$ cat config.mk
export PLATFORM = asap7
export DESIGN_NAME = uart_ctrl_rx_flat
export DESIGN_NICKNAME = d
export VERILOG_FILES = /design/src/rtl/pong_input_pkg.sv /design/src/rtl/uart_ctrl_rx_if.sv /design/src/rtl/uart_rx_core.sv /design/src/rtl/uart_ctrl_rx.sv /design/src/flat_wrapper.sv
export SDC_FILE = /design/constraint.sdc
export NUM_CORES = 1
export LEC_CHECK = 0
export ABC_AREA = 0
export ABC_CLOCK_PERIOD_IN_PS = 1360
export BUFFER_PORTS_ARGS = -buffer_cell BUFx4_ASAP7_75t_R
export CORE_UTILIZATION = 25
export CORNER = WC
export CTS_CLUSTER_DIAMETER = 30
export DETAILED_ROUTE_END_ITERATION = 6
export SLEW_MARGIN = 5
export SYNTH_ARGS = -nofsm -noshare
export SYNTH_HDL_FRONTEND = slang
export SYNTH_SLANG_ARGS = --single-unit
$ cat constraint.sdc
# times in ps, capacitances in fF
create_clock -name clk -period 1360 [get_ports clk]
set_input_delay 68 -clock clk [delete_from_list [all_inputs] [get_ports clk]]
set_output_delay 68 -clock clk [all_outputs]
set_load 3 [all_outputs]
$ cat src/rtl/pong_input_pkg.sv
// Shared definitions for the serial keyboard input path: rx FSM states,
// key codes and the ASCII case-fold helper.
package pong_input_pkg;

  typedef enum logic [2:0] {
    RX_IDLE,
    RX_START,
    RX_DATA,
    RX_STOP,
    RX_BREAK
  } rx_state_e;

  localparam logic [7:0] KEY_P1_UP    = 8'h77;  // 'w'
  localparam logic [7:0] KEY_P1_DN    = 8'h73;  // 's'
  localparam logic [7:0] KEY_P2_UP    = 8'h69;  // 'i'
  localparam logic [7:0] KEY_P2_DN    = 8'h6B;  // 'k'
  localparam logic [7:0] KEY_START_SP = 8'h20;
  localparam logic [7:0] KEY_START_CR = 8'h0D;
  localparam logic [7:0] CASE_FOLD    = 8'h20;

  localparam int unsigned HOLD_W = 24;

  // Maps upper-case letters onto their lower-case code.
  function automatic logic [7:0] fold_case(input logic [7:0] b);
    return b | CASE_FOLD;
  endfunction

endpackage

$ cat src/rtl/uart_ctrl_rx_if.sv
// Serial line in, decoded byte/key outputs out. err_cnt exists only when
// UART_ERR_COUNT_EN is defined.
interface uart_ctrl_rx_if;
  logic       uart_rx;
  logic [7:0] rx_data;
  logic       rx_valid;
  logic       frame_err;
  logic       p1_up;
  logic       p1_down;
  logic       p2_up;
  logic       p2_down;
  logic       start_trigger;
`ifdef UART_ERR_COUNT_EN
  logic [7:0] err_cnt;
`endif

  modport master (
`ifdef UART_ERR_COUNT_EN
    output err_cnt,
`endif
    input  uart_rx,
    output rx_data, rx_valid, frame_err,
    output p1_up, p1_down, p2_up, p2_down, start_trigger
  );

  modport slave (
`ifdef UART_ERR_COUNT_EN
    input  err_cnt,
`endif
    output uart_rx,
    input  rx_data, rx_valid, frame_err,
    input  p1_up, p1_down, p2_up, p2_down, start_trigger
  );
endinterface

$ cat src/rtl/uart_rx_core.sv
// 8N1 UART receiver: 2-FF synchroniser, mid-bit sampling FSM, registered
// byte/valid/frame-error outputs.
module uart_rx_core
  import pong_input_pkg::*;
#(
  parameter int unsigned CLKS_PER_BIT = 434
) (
  input  logic       clk,
  input  logic       rst,
  input  logic       i_rx,
  output logic [7:0] o_data,
  output logic       o_valid,
  output logic       o_frame_err
);

  localparam int unsigned CNT_W = $clog2(CLKS_PER_BIT + 1);
  localparam logic [CNT_W-1:0] HALF_LAST = CNT_W'(CLKS_PER_BIT / 2 - 1);
  localparam logic [CNT_W-1:0] BIT_LAST  = CNT_W'(CLKS_PER_BIT - 1);

  logic [1:0]       r_sync;
  logic             w_rx_s;
  rx_state_e        r_state, w_state;
  logic [CNT_W-1:0] r_cnt, w_cnt;
  logic [2:0]       r_idx, w_idx;
  logic [7:0]       r_shift, w_shift;
  logic [7:0]       r_data, w_data;
  logic             r_valid, w_valid;
  logic             r_ferr, w_ferr;

  // Line idles high, so the synchroniser resets to 1 to avoid a false start.
  always_ff @(posedge clk or posedge rst) begin
    if (rst) r_sync <= 2'b11;
    else     r_sync <= {r_sync[0], i_rx};
  end
  assign w_rx_s = r_sync[1];

  always_ff @(posedge clk or posedge rst) begin
    if (rst) begin
      r_state <= RX_IDLE;
      r_cnt   <= '0;
      r_idx   <= '0;
      r_shift <= '0;
      r_data  <= '0;
      r_valid <= 1'b0;
      r_ferr  <= 1'b0;
    end else begin
      r_state <= w_state;
      r_cnt   <= w_cnt;
      r_idx   <= w_idx;
      r_shift <= w_shift;
      r_data  <= w_data;
      r_valid <= w_valid;
      r_ferr  <= w_ferr;
    end
  end

  always_comb begin
    w_state = r_state;
    w_cnt   = r_cnt;
    w_idx   = r_idx;
    w_shift = r_shift;
    w_data  = r_data;
    w_valid = 1'b0;
    w_ferr  = 1'b0;
    case (r_state)
      RX_IDLE: begin
        if (!w_rx_s) begin
          w_state = RX_START;
          w_cnt   = '0;
        end
      end
      // Half-bit resample rejects short glitches and centres later samples.
      RX_START: begin
        if (r_cnt == HALF_LAST) begin
          w_cnt   = '0;
          w_idx   = '0;
          w_state = w_rx_s ? RX_IDLE : RX_DATA;
        end else begin
          w_cnt = r_cnt + 1'b1;
        end
      end
      RX_DATA: begin
        if (r_cnt == BIT_LAST) begin
          w_cnt   = '0;
          w_shift = {w_rx_s, r_shift[7:1]};
          if (r_idx == 3'd7) w_state = RX_STOP;
          else               w_idx   = r_idx + 3'd1;
        end else begin
          w_cnt = r_cnt + 1'b1;
        end
      end
      RX_STOP: begin
        if (r_cnt == BIT_LAST) begin
          w_cnt = '0;
          if (w_rx_s) begin
            w_data  = r_shift;
            w_valid = 1'b1;
            w_state = RX_IDLE;
          end else begin
            w_ferr  = 1'b1;
            w_state = RX_BREAK;
          end
        end else begin
          w_cnt = r_cnt + 1'b1;
        end
      end
      RX_BREAK: begin
        if (w_rx_s) w_state = RX_IDLE;
      end
      default: w_state = RX_IDLE;
    endcase
  end

  assign o_data      = r_data;
  assign o_valid     = r_valid;
  assign o_frame_err = r_ferr;

endmodule

$ cat src/rtl/uart_ctrl_rx.sv
// UART keystroke decoder: paddle hold levels with per-player timers and a
// start pulse. Define UART_ERR_COUNT_EN for a saturating frame-error count.
module uart_ctrl_rx
  import pong_input_pkg::*;
#(
  parameter int unsigned CLK_FREQ = 50_000_000,
  parameter int unsigned BAUD     = 115_200,
  parameter int unsigned HOLD_MS  = 100
) (
  input  logic           clk,
  input  logic           rst,
  uart_ctrl_rx_if.master bus
);

  localparam int unsigned CLKS_PER_BIT = CLK_FREQ / BAUD;
  localparam int unsigned HOLD_CYCLES  = CLK_FREQ / 1000 * HOLD_MS;
  localparam logic [HOLD_W-1:0] HOLD_LOAD = HOLD_W'(HOLD_CYCLES);

  logic [7:0]        w_rx_data;
  logic              w_rx_valid;
  logic              w_frame_err;
  logic [7:0]        w_key;
  logic [1:0]        w_hit;
  logic [1:0]        w_hit_up;
  logic              w_start;
  logic [1:0]        r_up;
  logic [1:0]        r_dn;
  logic [HOLD_W-1:0] r_tmr [2];
  logic              r_start;

  uart_rx_core #(
    .CLKS_PER_BIT(CLKS_PER_BIT)
  ) u_core (
    .clk        (clk),
    .rst        (rst),
    .i_rx       (bus.uart_rx),
    .o_data     (w_rx_data),
    .o_valid    (w_rx_valid),
    .o_frame_err(w_frame_err)
  );

  // Index 0 is player 1, index 1 is player 2.
  assign w_key       = fold_case(w_rx_data);
  assign w_hit[0]    = w_rx_valid && (w_key == KEY_P1_UP || w_key == KEY_P1_DN);
  assign w_hit_up[0] = (w_key == KEY_P1_UP);
  assign w_hit[1]    = w_rx_valid && (w_key == KEY_P2_UP || w_key == KEY_P2_DN);
  assign w_hit_up[1] = (w_key == KEY_P2_UP);
  assign w_start     = w_rx_valid &&
                       (w_rx_data == KEY_START_SP || w_rx_data == KEY_START_CR);

  // A reload takes priority over the timer expiring in the same cycle.
  always_ff @(posedge clk or posedge rst) begin
    if (rst) begin
      r_up    <= '0;
      r_dn    <= '0;
      r_start <= 1'b0;
      for (int p = 0; p < 2; p++) r_tmr[p] <= '0;
    end else begin
      r_start <= w_start;
      for (int p = 0; p < 2; p++) begin
        if (w_hit[p]) begin
          r_tmr[p] <= HOLD_LOAD;
          r_up[p]  <= w_hit_up[p];
          r_dn[p]  <= !w_hit_up[p];
        end else if (r_tmr[p] != '0) begin
          r_tmr[p] <= r_tmr[p] - 1'b1;
          if (r_tmr[p] == HOLD_W'(1)) begin
            r_up[p] <= 1'b0;
            r_dn[p] <= 1'b0;
          end
        end
      end
    end
  end

`ifdef UART_ERR_COUNT_EN
  logic [7:0] r_err_cnt;

  always_ff @(posedge clk or posedge rst) begin
    if (rst)                                    r_err_cnt <= '0;
    else if (w_frame_err && r_err_cnt != 8'hFF) r_err_cnt <= r_err_cnt + 8'd1;
  end

  assign bus.err_cnt = r_err_cnt;
`endif

  assign bus.rx_data       = w_rx_data;
  assign bus.rx_valid      = w_rx_valid;
  assign bus.frame_err     = w_frame_err;
  assign bus.p1_up         = r_up[0];
  assign bus.p1_down       = r_dn[0];
  assign bus.p2_up         = r_up[1];
  assign bus.p2_down       = r_dn[1];
  assign bus.start_trigger = r_start;

endmodule

$ cat src/flat_wrapper.sv
// flat-port wrapper written by rule: the top's interface ports become plain ports
module uart_ctrl_rx_flat import pong_input_pkg::*;
#(
  parameter int unsigned CLK_FREQ = 50_000_000,
  parameter int unsigned BAUD     = 115_200,
  parameter int unsigned HOLD_MS  = 100
)
  (clk, rst, bus_uart_rx, bus_rx_data, bus_rx_valid, bus_frame_err, bus_p1_up, bus_p1_down, bus_p2_up, bus_p2_down, bus_start_trigger);
  uart_ctrl_rx_if bus_i ();
  input  logic clk;
  input  logic rst;
  input wire logic [$bits(bus_i.uart_rx)-1:0] bus_uart_rx;
  output wire logic [$bits(bus_i.rx_data)-1:0] bus_rx_data;
  output wire logic [$bits(bus_i.rx_valid)-1:0] bus_rx_valid;
  output wire logic [$bits(bus_i.frame_err)-1:0] bus_frame_err;
  output wire logic [$bits(bus_i.p1_up)-1:0] bus_p1_up;
  output wire logic [$bits(bus_i.p1_down)-1:0] bus_p1_down;
  output wire logic [$bits(bus_i.p2_up)-1:0] bus_p2_up;
  output wire logic [$bits(bus_i.p2_down)-1:0] bus_p2_down;
  output wire logic [$bits(bus_i.start_trigger)-1:0] bus_start_trigger;
  assign bus_i.uart_rx = bus_uart_rx;
  assign bus_rx_data = bus_i.rx_data;
  assign bus_rx_valid = bus_i.rx_valid;
  assign bus_frame_err = bus_i.frame_err;
  assign bus_p1_up = bus_i.p1_up;
  assign bus_p1_down = bus_i.p1_down;
  assign bus_p2_up = bus_i.p2_up;
  assign bus_p2_down = bus_i.p2_down;
  assign bus_start_trigger = bus_i.start_trigger;
  uart_ctrl_rx #(.CLK_FREQ(CLK_FREQ), .BAUD(BAUD), .HOLD_MS(HOLD_MS)) u_core (.clk(clk), .rst(rst), .bus(bus_i));
endmodule
==> out/results.ini, run 1 <==
[timing]
finalHoldViolCount=0
max_slew_margin_pct=25.7
fmax_ghz=1.74
rsz0062_at_grt=no
skew_ps=8.01
fin_crit_ps=575
post-route-period-util_pct=42.3
worst_slew_pin_slew_ps=238
setup_tns_ps=0
drv_slew=0
setup_viol=0

[layout]
synthToLayoutAreaGrowth_pct=10.7
drive_gt1_share_pct=22.1
fin_nets=629
antennaDiodeCount=0

[power]
fin_total_pwr_mw=0.0699
vdd_drop_max_v=0.000349
p_per_area_nw_per_um2=812
leakage_nw=1110

[synth]
ys_seq_elements=88
yosys.area_share.simple_pct=28.3
yosysMostFrequentCell=DFFASRHQNx1
synth_top_area_share_pct=42.9
yosys-top-cells-area=DFFASRHQNx1 43%, AND3x1 4.4%, NAND2x1 3.9%
async_flop_share_pct=100
synth_comb_area_leader=simple AND/OR/NAND/NOR gates
netlist_area_sq_um=77.8
avgSynthCellArea_sq_um=0.146
synth_cells=534
yosysSeqAreaShare_pct=42.9
synth.top_cells.by_count=88 x DFFASRHQNx1, 60 x INVx1, 39 x AND3x1
synthAdderAreaFrac_pct=0
synth_cell_type_count=44
yosys.area.top_type=DFFASRHQNx1
synth_xor_area_share_pct=1.86
ys.flop_type=DFFASRHQNx1
yosysWarnings=1
synth-compound-area-share_pct=19.8

[critical_path]
slowest_delay_ps=131
cp_cell_sequence=INVx2 > AND4x1 > NAND2x1 > OA211x2 > NOR3x1
cpMaxStageDelayCell=AND4x1
r2r_end=u_core.r_tmr[38]
reg2regPathDepth=5
worst_ep_required_time_ps=1427
r2r_setup_slack_ps=785
r2r_start=u_core.u_core.o_data[0]
worstPathArrival_ps=643
endpoint_kind=register
crit_type=reg2reg
start_kind=register
critPathMaxFanout=20
crit_start=u_core.u_core.o_data[0]

[routing]
detail-route-antenna-nets=0
drc=0
wl_per_cell_microns=1.86
drt-initial-drc-count=119
drtPass1Iterations=4
routed_wl_microns=1420
vias_per_cell=6.81
vias=5175

[clocking]
max-clock-path-buffers=2
post_cts_resized=0
clk_pin_slew_worst_paths_ps=44
root_buffer=BUFx4
clkLatencyLatePin_ps=98
clock_sinks=88
cts_buffers=9
cts_tree=built
htreeDepth=3
cts_setup_buffers=0

[place]
hpwl_microns=1020
gp_congestion=0.525
io_buffers=17

[die]
fp-row-count=65
core_sq_um=309
num_io_pins=18
start_util_pct=25.2
die_w_microns=19.6
die_h_microns=19.6
dieArea_sq_um=386

[run]
drv_cap=0

[hold_path]
hold_class=in2async

[run_status]
outcome=finished clean

[global_routing]
grt_util_all_layers_pct=4.59
grt_pass1_vias=4643
grt_max_degree=58
grt_overflow=0
grt_pass1_wl_microns=2300

==> power by group <==
| group | total, mW | internal (mW) | switching [mW] | leakage, nW |
|---|---|---|---|---|
| Sequential | 0.0333 | 0.0330 | 0.0000976 | 163 |
| Combinational | 0.00378 | 0.000263 | 0.00260 | 920 |
| Clock | 0.0328 | 0.0113 | 0.0215 | 24.0 |
| Total | 0.0699 | 0.0446 | 0.0242 | 1110 |
==> cell usage in the layout, fill, tap and decap left out, types with 3 or more instances in the layout <==
cell type    netlist  routed
AND2x2            34      34
OA31x2             4       4
DFFASRHQNx1       88      88
OR4x1             10      10
NAND2x1           35      35
AOI21x1           20      20
OR5x1              8       8
TIEHIx1            1      88
INVx1             60      59
XNOR2x2            7       7
NOR2x1             9       9
OA21x2            17      17
NOR3x1             5       5
AND3x1            39      39
BUFx2             11       3
AND4x1            23      23
AO31x2             4       4
AO211x2            7       7
INVx4              0       4
AOI211x1           3       3
NAND3x1            7       7
OAI21x1           25      25
OA211x2           14      14
BUFx4              0      26
OR3x1             29      29
AO21x1            26      26
AND5x1            13      13
==> cell type report <==
class | count | area [sq um]
clock inverter | 6 | 0.554
fill | 1388 | 223
timing repair buffer | 20 | 1.95
inverter | 62 | 2.80
tap | 130 | 3.79
clock buffer | 9 | 0.919
sequential | 88 | 33.4
tie | 88 | 3.85
multi-input combinational | 357 | 38.9
==> worst max-delay path by stage <==
stage / slack [ps] / depth (start not counted) / end
2_1_floorplan: 752 / 1 / u_core.u_core.r_sync[0]
3_3_place_gp: 801 / 5 / u_core.r_tmr[38]
3_5_place_dp: 788 / 5 / u_core.r_tmr[38]
4_1_cts: 786 / 5 / u_core.r_tmr[38]
5_1_grt: 761 / 5 / u_core.r_tmr[38]
6_report: 785 / 5 / u_core.r_tmr[38]
==> cells by family after synthesis <==
family	Yosys count
and+or+nand+nor	224
AOI/OAI and AO/OA	124
DFF	88
buffers and inverters	88
xor gates and xnor gates	9
other	1
==> timing repair <==
| item | 4_1_cts | 5_1_grt |
|---|---|---|
| hold endpoints to repair | 1 | 0 |
| endpoints found under the setup margin | 0 | 0 |
| hold buffers | 2 | 0 |
==> sequential cells by signal, indices dropped and copies added, names as in the netlist <==
name and flops:
u_core.bus.start_trigger 1, u_core.r_dn 2, u_core.r_tmr 48, u_core.r_up 2, u_core.u_core.o_data 8, u_core.u_core.o_frame_err 1, u_core.u_core.o_valid 1, u_core.u_core.r_cnt 9
u_core.u_core.r_idx 3, u_core.u_core.r_shift 8, u_core.u_core.r_state 3, u_core.u_core.r_sync 2
==> per-stage QoR <==
stage                     setup WS, ps  utilization, %  std cells  instance area (sq um)  hold slack, ps
after global routing               761            27.9        760                   86.1            16.3
after CTS                          786            27.9        760                   86.1            17.6
final                              785            27.9        760                   86.1            12.5
after detailed placement           788            27.3        743                   84.5            72.3
after global placement             801            27.3        743                   84.5            73.8
after floorplan                    752               -        621                   81.6            49.1
==> critical path: cells and delay by family, from the launching register on <==
| family | cells | cell delay (ps) |
|---|---|---|
| simple gates | 3 | 272 |
| flops | 1 | 128 |
| compound gates | 1 | 110 |
| buf+inv | 1 | 27 |
==> metal layers <==
layer	up-vias	routed length [microns]	global-route usage (%)
M7	-	0	0
M6	0	0	0
M5	0	26	1.04
M4	26	81	1.48
M3	187	690	8.92
M2	2964	617	10.9
M1	1998	-	-
Note: power is estimated with default switching activity, not from simulation.
==> run 2, diff against run 1 <==
--- a/config.mk
+++ b/config.mk
@@ -5,8 +5,8 @@
 export SDC_FILE = /design/constraint.sdc
 export NUM_CORES = 1
 export LEC_CHECK = 0
-export ABC_AREA = 0
-export ABC_CLOCK_PERIOD_IN_PS = 1360
+export ABC_AREA = 1
+export ABC_CLOCK_PERIOD_IN_PS = 580
 export BUFFER_PORTS_ARGS = -buffer_cell BUFx4_ASAP7_75t_R
 export CORE_UTILIZATION = 25
 export CORNER = WC
==> constraint.sdc (replaced) <==
# times in ps, capacitances in fF
create_clock -name clk -period 580 [get_ports clk]
set_input_delay 29 -clock clk [delete_from_list [all_inputs] [get_ports clk]]
set_output_delay 29 -clock clk [all_outputs]
set_load 3 [all_outputs]
==> run 2 against run 1 <==
Against the previous run: first-iteration DRC count shrank 18%; largest cell class unchanged; critical endpoint is now u_core.r_tmr[24]; final cell count is 10% higher; design area increased by 9.4%; critical path depth grew 3.
==> out/results.ini, run 2 <==
[run_status]
outcome=finished clean

[clocking]
clkLatencyLatePin_ps=98
post_cts_resized=0
clk_pin_slew_worst_paths_ps=46
root_buffer=BUFx4
max-clock-path-buffers=2
cts_tree=built
clock_sinks=88
cts_setup_buffers=0
cts_buffers=9
htreeDepth=3

[synth]
yosys.area.top_type=DFFASRHQNx1
yosysSeqAreaShare_pct=40.0
netlist_area_sq_um=83.4
synth.top_cells.by_count=89 x NOR2x1, 88 x DFFASRHQNx1, 87 x NAND2x1
synth_top_area_share_pct=40.0
avgSynthCellArea_sq_um=0.143
yosysWarnings=1
yosysMostFrequentCell=NOR2x1
synth-compound-area-share_pct=12.8
yosys-top-cells-area=DFFASRHQNx1 40%, NOR2x1 9.3%, NAND2x1 9.1%
synth_cell_type_count=36
synthAdderAreaFrac_pct=0
ys.flop_type=DFFASRHQNx1
synth_comb_area_leader=simple AND/OR/NAND/NOR gates
ys_seq_elements=88
async_flop_share_pct=100
synth_xor_area_share_pct=6.15
yosys.area_share.simple_pct=35.3
synth_cells=585

[critical_path]
start_kind=register
cpMaxStageDelayCell=DFFASRHQNx1
critPathMaxFanout=12
crit_top_cell=NOR2x2
cp_cell_sequence=NAND2x1 > NOR2x1 > NAND2x2 > NOR2x2 > INVx3 > NOR2x2 > INVx2 > AND3x2
crit_type=reg2reg
worst_ep_required_time_ps=648
worstPathArrival_ps=585
endpoint_kind=register
slowest_delay_ps=129

[place]
io_buffers=17
dp_slack_ps=66.3
gp_congestion=0.533
hpwl_microns=1060

[timing]
skew_ps=8.72
max_slew_margin_pct=44.1
worst_slew_pin_slew_ps=179
rsz0062_at_grt=no
setup_slack_ps=63.8
setup_tns_ps=0
post-route-period-util_pct=89.0
fin_crit_ps=516
setup_viol=0
drv_slew=0
finalHoldViolCount=0
fmax_ghz=1.94

[die]
dieArea_sq_um=411
fp-row-count=67
die_w_microns=20.3
num_io_pins=18
core_sq_um=329
die_h_microns=20.3
start_util_pct=25.3

[layout]
fillers=1527
fin_nets=701
synthToLayoutAreaGrowth_pct=13.0
layout_common_cells=89 x NOR2x1, 88 x DFFASRHQNx1, 88 x TIEHIx1
largest_register_ffs=48
regArea_sq_um=33.4
drive_gt1_share_pct=23.5
top_register=u_core.r_tmr
top_regs=u_core.r_tmr x48, u_core.u_core.r_cnt x9
antennaDiodeCount=0
multi_input_area_sq_um=45.3
layout_commonest_cell=NOR2x1

[routing]
wl_per_cell_microns=1.67
drt-m2-wl_microns=606
wl_m3_microns=693
drtPass1Iterations=2
routed_wl_microns=1390
vias=4922
vias_per_cell=5.88
detail-route-antenna-nets=0
drt-initial-drc-count=98
wl_m4_microns=69
drc=0

[run]
drv_cap=0

[power]
leakage_nw=1140
vdd_drop_max_v=0.000842
p_per_area_nw_per_um2=1830

[hold_path]
hold_class=in2async

[global_routing]
grt_pass1_vias=4671
grt_overflow=0
grt_max_degree=47
grt_util_all_layers_pct=4.42
grt_pass1_wl_microns=2340

## run 2: cell count changes in the layout (fill, tap and decap cells not counted), sizes merged, moves of 14 or more
cell   before  now
NOR2       10  101
NAND2      35  100
OR3        30    3
AND4       25    1
AND3       41   23
AND5       14    0
OA211      14    0
## run 2: stage by stage
step | instance area [sq um] | hold slack (ps) | total power [mW] | cells | util, %
5_1_grt | 94.2 | 3.67 | 0.180 | 837 | 28.6
3_5_place_dp | 92.0 | 47.7 | 0.0883 | 817 | 27.9
6_report | 94.2 | 1.16 | 0.172 | 837 | 28.6
2_1_floorplan | 87.2 | 10.1 | 0.0869 | 672 | -
3_3_place_gp | 92.0 | 47.7 | 0.0882 | 817 | 27.9
4_1_cts | 94.2 | 5.04 | 0.175 | 837 | 28.6
## run 2: cell families (layout without fill, tap and decap cells)
family	after synthesis	after routing
buffers and inverters	83	114
xor gates and xnor gates	32	32
other	1	88
and+or+nand+nor	288	288
AOI/OAI and AO/OA	93	93
DFF	88	88
## run 2: timing repair
action,CTS,global route
endpoints found under the hold margin,43,0
setup endpoints to repair,0,0
hold buffers,4,0
## run 2: metal layers
| metal | vias up | GRT usage, % | share of wire [%] |
|---|---|---|---|
| M2 | 2780 | 10.6 | 43 |
| M3 | 140 | 8.82 | 50 |
| M7 | - | 0 | 0 |
| M6 | 0 | 0 | 0 |
| M1 | 1978 | - | - |
| M5 | 0 | 1.14 | 1.8 |
| M4 | 24 | 0.896 | 4.9 |
## run 2: final timing paths
| kind | from | end | slack [ps] | cells past startpoint |
|---|---|---|---|---|
| setup / recovery | u_core.r_tmr[30] | u_core.r_tmr[24] | 64 | 8 |
| hold / removal | rst | u_core.r_tmr[17] | 1 | 3 |
| setup reg to reg | u_core.r_tmr[30] | u_core.r_tmr[24] | 64 | 8 |
| hold reg to reg | u_core.u_core.r_sync[0] | u_core.u_core.r_sync[1] | 68 | 1 |
| max in group asynchronous | rst | u_core.u_core.r_cnt[8] | 411 | 4 |
| min in group clk | bus_uart_rx | u_core.u_core.r_sync[0] | 16 | 4 |
## run 2: cell type report
class / instances / share of cell area [%]
inverters: 72 / 3.71
multi-input cells: 413 / 48.1
well taps: 134 / 4.15
clock inverters: 6 / 0.882
flip-flops and latches: 88 / 35.4
clock buffers: 10 / 1.16
tie cells: 88 / 4.09
repair buffers: 26 / 2.55
## run 2: power by group
group	total, mW	switching [mW]	internal (mW)
Combinational	0.00812	0.00637	0.000799
Clock	0.0861	0.0539	0.0321
Sequential	0.0778	0.000218	0.0774
Total	0.172	0.0605	0.110
## run 2: worst max-delay path, delay by kind of cell (launching register included)
kind                   cells  cell delay [ps]
buffers and inverters      2               87
flip-flops                 1              129
AND/OR/NAND/NOR            6              269
